`src/rtl/if_stage_pkg.sv`:
```
`default_nettype none
// ============================================================================
// Module  : if_stage_pkg
// Brief   : Shared widths, constants and fetch FSM type for the LEGv8 fetch
//           stage and the pipeline registers that reuse if_id_reg.
// Revision: 1.0  initial release
// ============================================================================
package if_stage_pkg;

  // Datapath widths (match the WORD / INST_SIZE widths used across the core)
  localparam int WORD_W = 64;
  localparam int INST_W = 32;

  // Fetch controller states
  typedef enum logic [1:0] {
    BOOT = 2'd0,
    RUN  = 2'd1,
    TRAP = 2'd2
  } fetch_state_t;

  // LEGv8 NOP encoding, used as the bubble instruction
  localparam logic [INST_W-1:0] NOP_INST = 32'hD503201F;

  // Sequential fetch stride in bytes
  localparam logic [WORD_W-1:0] PC_INCR = 64'd4;

  // A fetch address is illegal when it is not word aligned or lies past the
  // end of instruction memory.
  function automatic logic pc_fault(input logic [WORD_W-1:0] pc,
                                    input logic [WORD_W-1:0] limit);
    return (pc[1:0] != 2'b00) || (pc >= limit);
  endfunction

endpackage : if_stage_pkg
`default_nettype wire

```
`src/rtl/if_id_reg.sv`:
```
`default_nettype none
// ============================================================================
// Module  : if_id_reg
// Brief   : Generic IF/ID-style pipeline register with hold and flush.
//           Flush beats hold; hold keeps every field; otherwise the inputs
//           are captured.
// Revision: 1.0  initial release
// ============================================================================
module if_id_reg
  import if_stage_pkg::*;
(
  input  logic              clk,
  input  logic              rst_n,
  input  logic              hold,
  input  logic              flush,
  input  logic              in_valid,
  input  logic [WORD_W-1:0] in_pc,
  input  logic [INST_W-1:0] in_inst,
  output logic              valid,
  output logic [WORD_W-1:0] pc,
  output logic [INST_W-1:0] inst
);

  // Pipeline register: reset/flush inserts a bubble, hold freezes contents
  always_ff @(posedge clk or negedge rst_n) begin
    if (!rst_n) begin
      valid <= 1'b0;
      pc    <= '0;
      inst  <= NOP_INST;
    end else if (flush) begin
      valid <= 1'b0;
      pc    <= '0;
      inst  <= NOP_INST;
    end else if (!hold) begin
      valid <= in_valid;
      pc    <= in_pc;
      inst  <= in_inst;
    end
  end

endmodule : if_id_reg
`default_nettype wire

```
`src/rtl/if_stage.sv`:
```
`default_nettype none
// ============================================================================
// Module  : if_stage
// Brief   : LEGv8 instruction-fetch stage. Owns the PC, drives it to the
//           combinational instruction memory and captures the returned word
//           into IF/ID. Handles stalls, redirect+flush and traps on illegal
//           fetch addresses (misaligned or beyond instruction memory).
// Revision: 1.0  initial release
// ============================================================================
module if_stage
  import if_stage_pkg::*;
#(
  parameter logic [WORD_W-1:0] RESET_PC   = 64'd0,
  parameter int                IMEM_BYTES = 4096
) (
  input  logic              clk,
  input  logic              rst_n,
  input  logic              stall,
  input  logic              redirect,
  input  logic [WORD_W-1:0] redirect_pc,
  output logic [WORD_W-1:0] imem_pc,
  input  logic [INST_W-1:0] imem_inst,
  output logic              if_id_valid,
  output logic [WORD_W-1:0] if_id_pc,
  output logic [INST_W-1:0] if_id_inst,
  output logic              fetch_err
);

  localparam logic [WORD_W-1:0] IMEM_LIMIT = WORD_W'(IMEM_BYTES);

  fetch_state_t      state;
  logic [WORD_W-1:0] pc;
  logic              fault;
  logic              reg_hold;
  logic              reg_flush;

  // Faults are judged on the PC currently held, so a bad redirect target is
  // loaded first and trapped on the following edge without ever being fetched.
  assign fault   = pc_fault(pc, IMEM_LIMIT);
  assign imem_pc = pc;

  // IF/ID control: only RUN moves the register; a fault or redirect flushes it.
  // BOOT and TRAP hold the bubble that reset or the fault flush left behind.
  always_comb begin
    reg_hold  = 1'b1;
    reg_flush = 1'b0;
    if (state == RUN) begin
      if (fault || redirect) begin
        reg_flush = 1'b1;
      end else if (!stall) begin
        reg_hold = 1'b0;
      end
    end
  end

  // PC and fetch controller: priority fault > redirect > stall > sequential
  always_ff @(posedge clk or negedge rst_n) begin
    if (!rst_n) begin
      state     <= BOOT;
      pc        <= RESET_PC;
      fetch_err <= 1'b0;
    end else begin
      case (state)
        BOOT: begin
          state <= RUN;
        end
        RUN: begin
          if (fault) begin
            // pc keeps the faulting value for debug
            state     <= TRAP;
            fetch_err <= 1'b1;
          end else if (redirect) begin
            pc <= redirect_pc;
          end else if (!stall) begin
            pc <= pc + PC_INCR;
          end
        end
        TRAP: begin
          fetch_err <= 1'b1;
        end
        default: begin
          // Unreachable encoding: park safely in the trap state
          state     <= TRAP;
          fetch_err <= 1'b1;
        end
      endcase
    end
  end

  if_id_reg u_if_id_reg (
    .clk      (clk),
    .rst_n    (rst_n),
    .hold     (reg_hold),
    .flush    (reg_flush),
    .in_valid (1'b1),
    .in_pc    (pc),
    .in_inst  (imem_inst),
    .valid    (if_id_valid),
    .pc       (if_id_pc),
    .inst     (if_id_inst)
  );

endmodule : if_stage
`default_nettype wire
```
`config.mk`:
```
export PLATFORM = asap7
export DESIGN_NAME = if_stage
export DESIGN_NICKNAME = d
export VERILOG_FILES = /design/src/rtl/if_stage_pkg.sv /design/src/rtl/if_id_reg.sv /design/src/rtl/if_stage.sv
export SDC_FILE = /design/constraint.sdc
export NUM_CORES = 1
export LEC_CHECK = 0
export BUFFER_PORTS_ARGS = -buffer_cell BUFx2_ASAP7_75t_R
export CAP_MARGIN = 40
export CORE_ASPECT_RATIO = 0.5
export CORE_MARGIN = 1.5
export CORE_UTILIZATION = 45
export CORNER = WC
export CTS_CLUSTER_DIAMETER = 40
export DETAILED_ROUTE_END_ITERATION = 10
export GPL_TIMING_DRIVEN = 1
export PLACE_DENSITY = 0.83
export SLEW_MARGIN = 20
export SYNTH_ARGS = -nofsm -noshare
export SYNTH_HDL_FRONTEND = slang
export SYNTH_SLANG_ARGS = --single-unit
```
`constraint.sdc`:
```
# times in ps, capacitances in fF
create_clock -name clk -period 490 [get_ports clk]
set_input_delay 98 -clock clk [delete_from_list [all_inputs] [get_ports clk]]
set_output_delay 98 -clock clk [all_outputs]
set_load 2 [all_outputs]
```
# ---- Word level (Yosys, flattened, before mapping)
# Index checks and enable logic that the tools add are counted.
# Widths: inputs -> output; s select.
dict set report totals {
  reg_bits 164
  wordCells 40
  output_inout_bits 162
  in_bits 100
}
dict set report op_classes {
  addsub 1
  n_reduce_logical 7
  order_cmp 1
  eq_ne 5
  mux 17
  n_bitwise 3
}
# op n
set ops {}
lappend ops {{$mux 64} 4}
lappend ops {{$add 64x3->64 const B} 1}
lappend ops {{$ge 64x13->1 const B} 1}
lappend ops {{$mux 32} 2}
lappend ops {{$mux 1} 8}
lappend ops {{$pmux 2 s3} 1}
lappend ops {{$ne 2x2->1 const B} 2}
lappend ops {{$reduce_and 2->1} 2}
lappend ops {{$not 1->1} 3}
lappend ops {{$reduce_and 3->1} 1}
lappend ops {{$eq 2x1->1 const B} 1}
lappend ops {{$eq 2x2->1 const B} 1}
lappend ops {{$logic_not 2->1} 1}
lappend ops {{$logic_or 1x1->1} 2}
lappend ops {{$mux 2} 1}
lappend ops {{$ne 2x1->1 const B} 1}
lappend ops {{$pmux 1 s2} 1}
lappend ops {{$reduce_bool 2->1} 1}

# ---- Depth between registers and ports, before layout
# Gate-level depths: netlist of run 1.
dict set report logic_depth {
  ltp_word 7
  depth_mapped 8
  mapped_depth_nobuf 6
}

# ---- Hierarchy
# Synthesis of run 1 repeated with hierarchy kept, for this count alone.
dict set report unflattened {
  hier_cells 932
  area_unflattened_um2 127.735
}
# mod cells_each area_each_um2 seq_area_each_um2 instances
set modules_own_cells {}
lappend modules_own_cells {if_id_reg 519 72.200 36.771 1}
lappend modules_own_cells {if_stage 413 55.535 25.398 1}

# ---- Least setup slack after synthesis of run 1
# No wires, ideal clock.
dict set report synth_path {
  kind {register to register}
  start {reg pc[2], in the netlist imem_pc[2]}
  end {reg pc[52], in the netlist imem_pc[52]}
  path_buffers 2
  synth_period_minus_slack_ps 543.2
  setup_time_ps 41.2
  arrival_ps 502.1
  setup_slack_ps -53.2
  path_stages_with_launch 9
  required_ps 448.8
  cell_sequence {DFFASRHQNx1 OR5x1 BUFx3 OR4x2 OR3x2 OAI21x1 NAND2x2 BUFx12f AOI22x1}
}
dict set report synth_between {
  elab_chain_len 4
  elab_cells_between_ends 7
  classes_between {add/sub: 1; order compare: 1; mux: 2; bitwise: 1; reduce/logical: 2}
}
# item line
set synth_lines {}
lappend synth_lines {{start: declaration} if_stage.sv:32} ;# logic [WORD_W-1:0] pc;
lappend synth_lines {{start signal: assignment} if_stage.sv:73} ;# pc <= redirect_pc;
lappend synth_lines {{start signal: assignment} if_stage.sv:75} ;# pc <= pc + PC_INCR;
lappend synth_lines {{$ge 64x13->1} if_stage_pkg.sv:31} ;# return (pc[1:0] != 2'b00) || (pc >= limit);
lappend synth_lines {{$logic_or 1x1->1} if_stage_pkg.sv:31}
lappend synth_lines {{$not 1->1 (no source line)} n/a}
lappend synth_lines {{$reduce_and 3->1 (no source line)} n/a}
# Several ways; a longest one is shown, not always the timed one. The select of a mux whose other input is x is not followed.
# A chain may end at the register's enable or synchronous reset.

# ---- Worst setup path after layout of run 1
dict set report layout_path {
  start {reg pc[41], in the netlist imem_pc[41]}
  end {reg u_if_id_reg.pc[58]}
}
dict set report layout_between {
  elab_chain_len 6
  elab_cells_between_ends 9
  classes_between {order compare: 1; eq/ne: 1; mux: 5; reduce/logical: 2}
}
# item line
set layout_lines {}
lappend layout_lines {{$ge 64x13->1 *} if_stage_pkg.sv:31}
lappend layout_lines {{$logic_or 1x1->1 *} if_stage_pkg.sv:31}
lappend layout_lines {{$logic_or 1x1->1 *} if_stage.sv:48} ;# if (fault || redirect) begin
lappend layout_lines {{$mux 1} if_stage.sv:48}
lappend layout_lines {{$mux 1} if_stage.sv:47} ;# if (state == RUN) begin
lappend layout_lines {{$ne 2x2->1 (no source line) / $mux 64 (equally long branches)} n/a}
lappend layout_lines {{end signal: assignment} if_id_reg.sv:36} ;# pc <= in_pc;
lappend layout_lines {{end: declaration} if_id_reg.sv:20} ;# output logic [WORD_W-1:0] pc,
# Mark *: on every way between the ends. The rest lies on a longest branch, timed or not.

==> results of run 1 <==
==> worst max path at each step <==
stage	start	to
floorplan	imem_pc[2]$_DFFE_PN0P_	imem_pc[52]$_DFFE_PN0P_
global placement	imem_pc[60]$_DFFE_PN0P_	u_if_id_reg.pc[44]$_DFFE_PN0P_
detailed placement	imem_pc[60]$_DFFE_PN0P_	u_if_id_reg.pc[42]$_DFFE_PN0P_
CTS	imem_pc[26]$_DFFE_PN0P_	u_if_id_reg.valid$_DFFE_PN0P_
global route	imem_pc[41]$_DFFE_PN0P_	u_if_id_reg.pc[45]$_DFFE_PN0P_
finish	imem_pc[41]$_DFFE_PN0P_	u_if_id_reg.pc[58]$_DFFE_PN0P_
==> power groups by stage <==
stage	Sequential [mW]	Combinational (mW)	Clock (mW)
6_report	0.194	0.0378	0.351
5_1_grt	0.194	0.0400	0.365
3_3_place_gp	0.198	0.0359	0
3_5_place_dp	0.198	0.0363	0
4_1_cts	0.194	0.0370	0.354
2_1_floorplan	0.198	0.0168	0
==> repair_timing <==
item | CTS | global route
resized for setup | 53 | 20
setup buffers | 8 | 8
pin swaps | 13 | 24
gates cloned | 9 | 3
endpoints found under the setup margin | 113 | 144
==> placed cells by master (no fill, tap or decap), types with 3 or more instances in the layout <==
cell type / n
OR2x2: 8
INVx1: 179
OR5x1: 9
AO22x1: 27
INVx4: 4
NAND2x1: 17
AOI22x1: 8
AND4x1: 21
AND2x4: 55
OA22x2: 14
BUFx3: 19
TIEHIx1: 164
AND3x4: 3
AND2x2: 6
BUFx8: 4
OAI21x1: 26
BUFx2: 329
AOI21x1: 7
NOR2x1: 16
AND3x1: 4
AO32x1: 10
BUFx12f: 7
BUFx6f: 21
BUFx16f: 16
OA21x2: 7
OR4x1: 21
AO21x1: 48
OR3x1: 23
AND5x1: 8
OAI22x1: 3
AO22x2: 13
DFFASRHQNx1: 164
==> metal layers <==
metal	GRT usage	vias to the layer above
M2	0.2005	5006
M5	0.04437	0
M1	-	3358
M6	0	0
M7	0	-
M4	0.03260	247
M3	0.2419	828
==> synthesized netlist by cell type (all sizes together) <==
| library cell | number |
|---|---|
| NAND3 | 1 |
| INV | 180 |
| OR5 | 9 |
| TIEHI | 1 |
| AND2 | 61 |
| AO21 | 49 |
| OR4 | 22 |
| OAI21 | 26 |
| OA22 | 14 |
| NOR3 | 2 |
| OA211 | 2 |
| BUF | 39 |
| AOI22 | 8 |
| OA21 | 7 |
| AO32 | 10 |
| NOR2 | 16 |
| NAND2 | 18 |
| AO22 | 40 |
| AOI21 | 7 |
| OAI22 | 3 |
| AND4 | 23 |
| OR2 | 8 |
| OR3 | 24 |
| DFFASRHQN | 164 |
| AND3 | 8 |
| AND5 | 10 |
==> layout make-up <==
cell class,count,area [sq um],area share
inverter,180,7.888,0.04922
clock inverter,9,1.021,0.006369
timing repair buffer,376,30.69,0.1915
tie,164,7.173,0.04476
tap,80,2.333,0.01456
sequential,164,62.17,0.3880
clock buffer,23,6.211,0.03876
multi-input combinational,369,42.76,0.2669
==> sequential cells by signal, indices dropped and copies added (netlist names) <==
signal / count
fetch_err: 1
imem_pc: 64
state: 2
u_if_id_reg.inst: 32
u_if_id_reg.pc: 64
u_if_id_reg.valid: 1
==> through the flow <==
| stage | instances | hold WS [ps] | TNS [ps] |
|---|---|---|---|
| floorplan | 915 | 55.16 | -2646 |
| global placement | 1309 | 82.45 | -3.229 |
| detailed placement | 1309 | 82.95 | -105.0 |
| CTS | 1358 | 8.148 | -287.3 |
| global route | 1365 | 1.756 | -2126 |
| finish | 1365 | 2.884 | -1356 |
==> cell families after synthesis <==
logic type             Yosys count
and+or+nand+nor                202
other                            1
DFF                            164
AOI/OAI and AO/OA              166
buffers and inverters          219
==> impl_metrics.json, run 1 <==
{
  "avgSynthCellArea_sq_um": 0.1484,
  "port_buffers": 261,
  "drc": 0,
  "synth_fa_ha_area_frac": 0,
  "worstReg2RegStart": "imem_pc[41]$_DFFE_PN0P_",
  "vias_per_cell": 6.915,
  "pwr-share-seq": 0.333,
  "setup.worst_path.start_class": "register",
  "routedWlPerCell_microns": 2.336,
  "maxSlewHeadroom": 0.3555,
  "synth_comb_area_leader": "compound AO/OA/AOI/OAI gates",
  "fin_crit_sh": 1.038,
  "vdd_drop_max_uv": 2324,
  "hpwl_microns": 2409,
  "syn_inst": 752,
  "drt_wl_total_microns": 3189,
  "cts-hold-fix-buffers": 0,
  "io_pins": 262,
  "die_area_sq_um": 357.3,
  "slew_viol_final": 0,
  "setup-violations-final": 111,
  "finalCoreUtilization": 0.6669,
  "crit_fanout": 9,
  "synth_xor_area_frac": 0,
  "cp_num_cells": 8,
  "vias": 9439,
  "cp_slowest_stage_delay_ps": 92,
  "worstMarginPinSlew_ps": 206.2,
  "antenna_cells": 0,
  "synth_cell_type_count": 33,
  "critPathKind": "reg2reg",
  "crit_chain": "AND4x1 > AND5x1 > AND3x2 > AND4x2 > AO21x2 > BUFx12f > BUFx6f > AND2x4",
  "status": "complete, but fails checks",
  "wl_m3_microns": 1689,
  "setup_ws_ps": -18.59,
  "start_util": 0.4646,
  "die_width_microns": 25.27,
  "drive_gt1_frac": 0.4109,
  "clk_pin_slew_ps": 20,
  "p_total_mw": 0.5831,
  "timing.rr.end": "u_if_id_reg.pc[58]$_DFFE_PN0P_",
  "power.static_leakage_nw": 2115,
  "wl_m4_microns": 359,
  "pre_cts_slack_ps": -6.752,
  "n_fill_cell": 1139,
  "cts.sinks": 164,
  "cpMaxStageDelayCell": "DFFASRHQNx1",
  "cp_top_family": "simple AND/OR/NAND/NOR gates",
  "synth_compound_area_frac": 0.1723,
  "postLayoutCellArea_sq_um": 160.2,
  "cp.required_ps": 568,
  "clkPwrFrac": 0.603,
  "ys_seq_elements": 164,
  "ys_warn_count": 1,
  "cp-end-kind": "register",
  "cp_num_buf_inv": 2,
  "dpl-instance-area_sq_um": 147.9,
  "ant_nets": 0,
  "syn-cell-area_sq_um": 111.6,
  "rows": 40,
  "fin_crit_ps": 508.6,
  "synthSimpleGateAreaFrac": 0.1720,
  "drtPass1Iterations": 3,
  "worstPathArrival_ps": 587,
  "synth-seq-area-share": 0.5569,
  "max_cap_violations": 0,
  "reg2reg_slack_ps": -19,
  "violations": "negative setup slack",
  "drtIter0Drc": 161,
  "combPwrFrac": 0.065,
  "track_usage": 0.1064,
  "area_delta_synth_final_pct": 43.56,
  "synth_top_cell_by_area": "DFFASRHQNx1",
  "timing.fmax_mhz": 1966,
  "final_nets": 1372,
  "clk_latency_ps": 115,
  "switchingPower_mw": 0.1573,
  "worstHoldPathType": "in2async",
  "overflow": 0,
  "die_h_microns": 14.14,
  "grt_pass1_wl_microns": 4789,
  "clock-root-buffer": "BUFx8",
  "p_sw_frac": 0.2698,
  "gp_congestion": 0.5828,
  "top_layer_used": "M5",
  "finalClockSkew_ps": 10.69,
  "yosys-top-cells-area": "DFFASRHQNx1 56%, INVx1 7.1%, AND2x2 4.8%",
  "grt_start_max_net_pins": 84,
  "cts_made_buffers": 17,
  "internal_power_mw": 0.4237,
  "grt_pass1_vias": 9042,
  "reg2regPathDepth": 8,
  "htreeDepth": 4,
  "core_area_sq_um": 240.3,
  "yosys.area.top_type_share": 0.5569,
  "cts_tree": "built",
  "rsz0062_at_grt": "true",
  "hold_viol_final": 0,
  "powerDensity_mw_per_mm2": 3639,
  "wl_m2_microns": 917,
  "cts_max_path_buffers": 2
}
(Power assumes the default switching activity.)
==> inputs of run 2 (changes only) <==
--- a/config.mk
+++ b/config.mk
@@ -5,7 +5,6 @@
 export SDC_FILE = /design/constraint.sdc
 export NUM_CORES = 1
 export LEC_CHECK = 0
-export BUFFER_PORTS_ARGS = -buffer_cell BUFx2_ASAP7_75t_R
 export CAP_MARGIN = 40
 export CORE_ASPECT_RATIO = 0.5
 export CORE_MARGIN = 1.5
@@ -13,8 +12,9 @@
 export CORNER = WC
 export CTS_CLUSTER_DIAMETER = 40
 export DETAILED_ROUTE_END_ITERATION = 10
+export DONT_BUFFER_PORTS = 1
 export GPL_TIMING_DRIVEN = 1
-export PLACE_DENSITY = 0.83
+export PLACE_DENSITY = 0.73
 export SLEW_MARGIN = 20
 export SYNTH_ARGS = -nofsm -noshare
 export SYNTH_HDL_FRONTEND = slang
==> impl_metrics.json, run 2 (synthesized netlist as in run 1, its figures left out) <==
{
  "hold_slack_ps": 8.862,
  "cts_tree": "built",
  "pre_cts_slack_ps": -10.28,
  "die_area_sq_um": 357.3,
  "antenna_cells": 0,
  "drive_gt1_frac": 0.3026,
  "mostFrequentLayoutCells": "179 x INVx1, 164 x DFFASRHQNx1, 164 x TIEHIx1",
  "timing.rr.end": "u_if_id_reg.inst[18]$_DFFE_PN0P_",
  "place_inst": 1048,
  "grt_pass1_wl_microns": 4492,
  "vdd_drop_max_uv": 2726,
  "cp_slowest_stage_delay_ps": 88,
  "clock-root-buffer": "BUFx8",
  "worstReg2RegStart": "imem_pc[46]$_DFFE_PN0P_",
  "grt_start_max_net_pins": 165,
  "rows": 40,
  "hpwl_microns": 2222,
  "timing.fmax_mhz": 1972,
  "htreeDepth": 4,
  "final_nets": 1181,
  "wl_m2_microns": 909,
  "power.static_leakage_nw": 1696,
  "cts_max_path_buffers": 2,
  "io_pins": 262,
  "fin_crit_sh": 1.035,
  "p_total_mw": 0.5816,
  "core_area_sq_um": 240.3,
  "critPathKind": "reg2reg",
  "vias": 8583,
  "worstPathArrival_ps": 584,
  "fin_crit_ps": 507.1,
  "cp.required_ps": 567,
  "finalCoreUtilization": 0.6039,
  "wl_m3_microns": 1507,
  "postLayoutCellArea_sq_um": 145.1,
  "vias_per_cell": 7.311,
  "dpl-instance-area_sq_um": 128.4,
  "drc": 0,
  "setup-violations-final": 95,
  "n_fill_cell": 1178,
  "area_delta_synth_final_pct": 30.00,
  "powerDensity_mw_per_mm2": 4008,
  "wl_m4_microns": 343,
  "drtPass1Iterations": 4,
  "status": "complete, but fails checks",
  "overflow": 0,
  "violations": "negative setup slack",
  "setup_ws_ps": -17.06,
  "maxSlewHeadroom": 0.5344,
  "hold_viol_final": 0,
  "grt_pass1_vias": 8046,
  "die_width_microns": 25.27,
  "clk_latency_ps": 116,
  "port_buffers": 0,
  "clk_pin_slew_ps": 20,
  "routedWlPerCell_microns": 2.566,
  "crit_chain": "AND4x1 > AND5x1 > AND3x2 > AND4x2 > AO21x2 > BUFx4f > AO22x1",
  "drt_wl_total_microns": 3012,
  "setup.worst_path.start_class": "register",
  "crit_fanout": 16,
  "fin_cells": 1174,
  "drtIter0Drc": 238,
  "cp-end-kind": "register",
  "rsz0062_at_grt": "true",
  "worstMarginPinSlew_ps": 149.0,
  "cpMaxStageDelayCell": "DFFASRHQNx1",
  "die_h_microns": 14.14,
  "final_common_cell": "INVx1",
  "setup_tns_ps": -958.9,
  "cts_made_buffers": 17,
  "slew_viol_final": 0,
  "reg2regPathDepth": 7,
  "max_cap_violations": 0,
  "reg2reg_slack_ps": -17,
  "cts.sinks": 164,
  "finalClockSkew_ps": 10.77,
  "start_util": 0.4646,
  "gp_congestion": 0.5820,
  "track_usage": 0.1009,
  "worstHoldPathType": "in2async",
  "ant_nets": 0
}
==> run 2: changes by cell type in the layout (fill, tap and decap cells not counted), sizes merged <==
cell  delta
BUF    -193
INV      +2
==> run 2: cell type report <==
class	count	area, sq um	share of cell area
inverters	180	7.888	0.05436
clock buffers	21	5.992	0.04129
multi-input cells	369	42.25	0.2912
clock inverters	11	1.327	0.009143
tie cells	164	7.173	0.04943
repair buffers	185	15.98	0.1101
well taps	80	2.333	0.01608
flip-flops and latches	164	62.17	0.4284
==> run 2: per-layer routing <==
metal / track usage / part of all wire / up-vias
M2: 0.1892 / 0.30 / 4675
M6: 0 / 0 / 0
M1: - / - / 2976
M5: 0.04193 / 0.083 / 0
M3: 0.2190 / 0.50 / 694
M7: 0 / 0 / -
M4: 0.04504 / 0.11 / 238
==> run 2: report_power, final <==
group | total, mW | internal (mW) | switching [mW]
Clock | 0.355 | 0.215 | 0.140
Combinational | 0.0324 | 0.0117 | 0.0195
Sequential | 0.194 | 0.194 | 0
Total | 0.582 | 0.420 | 0.160
==> run 2: worst max path at each step <==
stage | from | endpoint | slack, ps
floorplan | imem_pc[2]$_DFFE_PN0P_ | imem_pc[52]$_DFFE_PN0P_ | -42
global placement | imem_pc[39]$_DFFE_PN0P_ | u_if_id_reg.inst[9]$_DFFE_PN0P_ | -5
detailed placement | imem_pc[40]$_DFFE_PN0P_ | u_if_id_reg.inst[8]$_DFFE_PN0P_ | -10
CTS | imem_pc[46]$_DFFE_PN0P_ | u_if_id_reg.pc[27]$_DFFE_PN0P_ | -10
global route | imem_pc[46]$_DFFE_PN0P_ | u_if_id_reg.pc[50]$_DFFE_PN0P_ | -27
finish | imem_pc[46]$_DFFE_PN0P_ | u_if_id_reg.inst[18]$_DFFE_PN0P_ | -17
==> run 2: critical path: cells and delay by family, from the launching register on <==
family	cells	cell delay, ps
compound gates	2	99
buf+inv	1	53
flops	1	88
simple gates	4	222
==> run 2: timing repair <==
action,CTS,global route
pin swaps,10,15
endpoints found under the setup margin,106,131
gates cloned,5,1
setup buffers,11,5
hold buffers,70,1
endpoints found under the hold margin,223,49
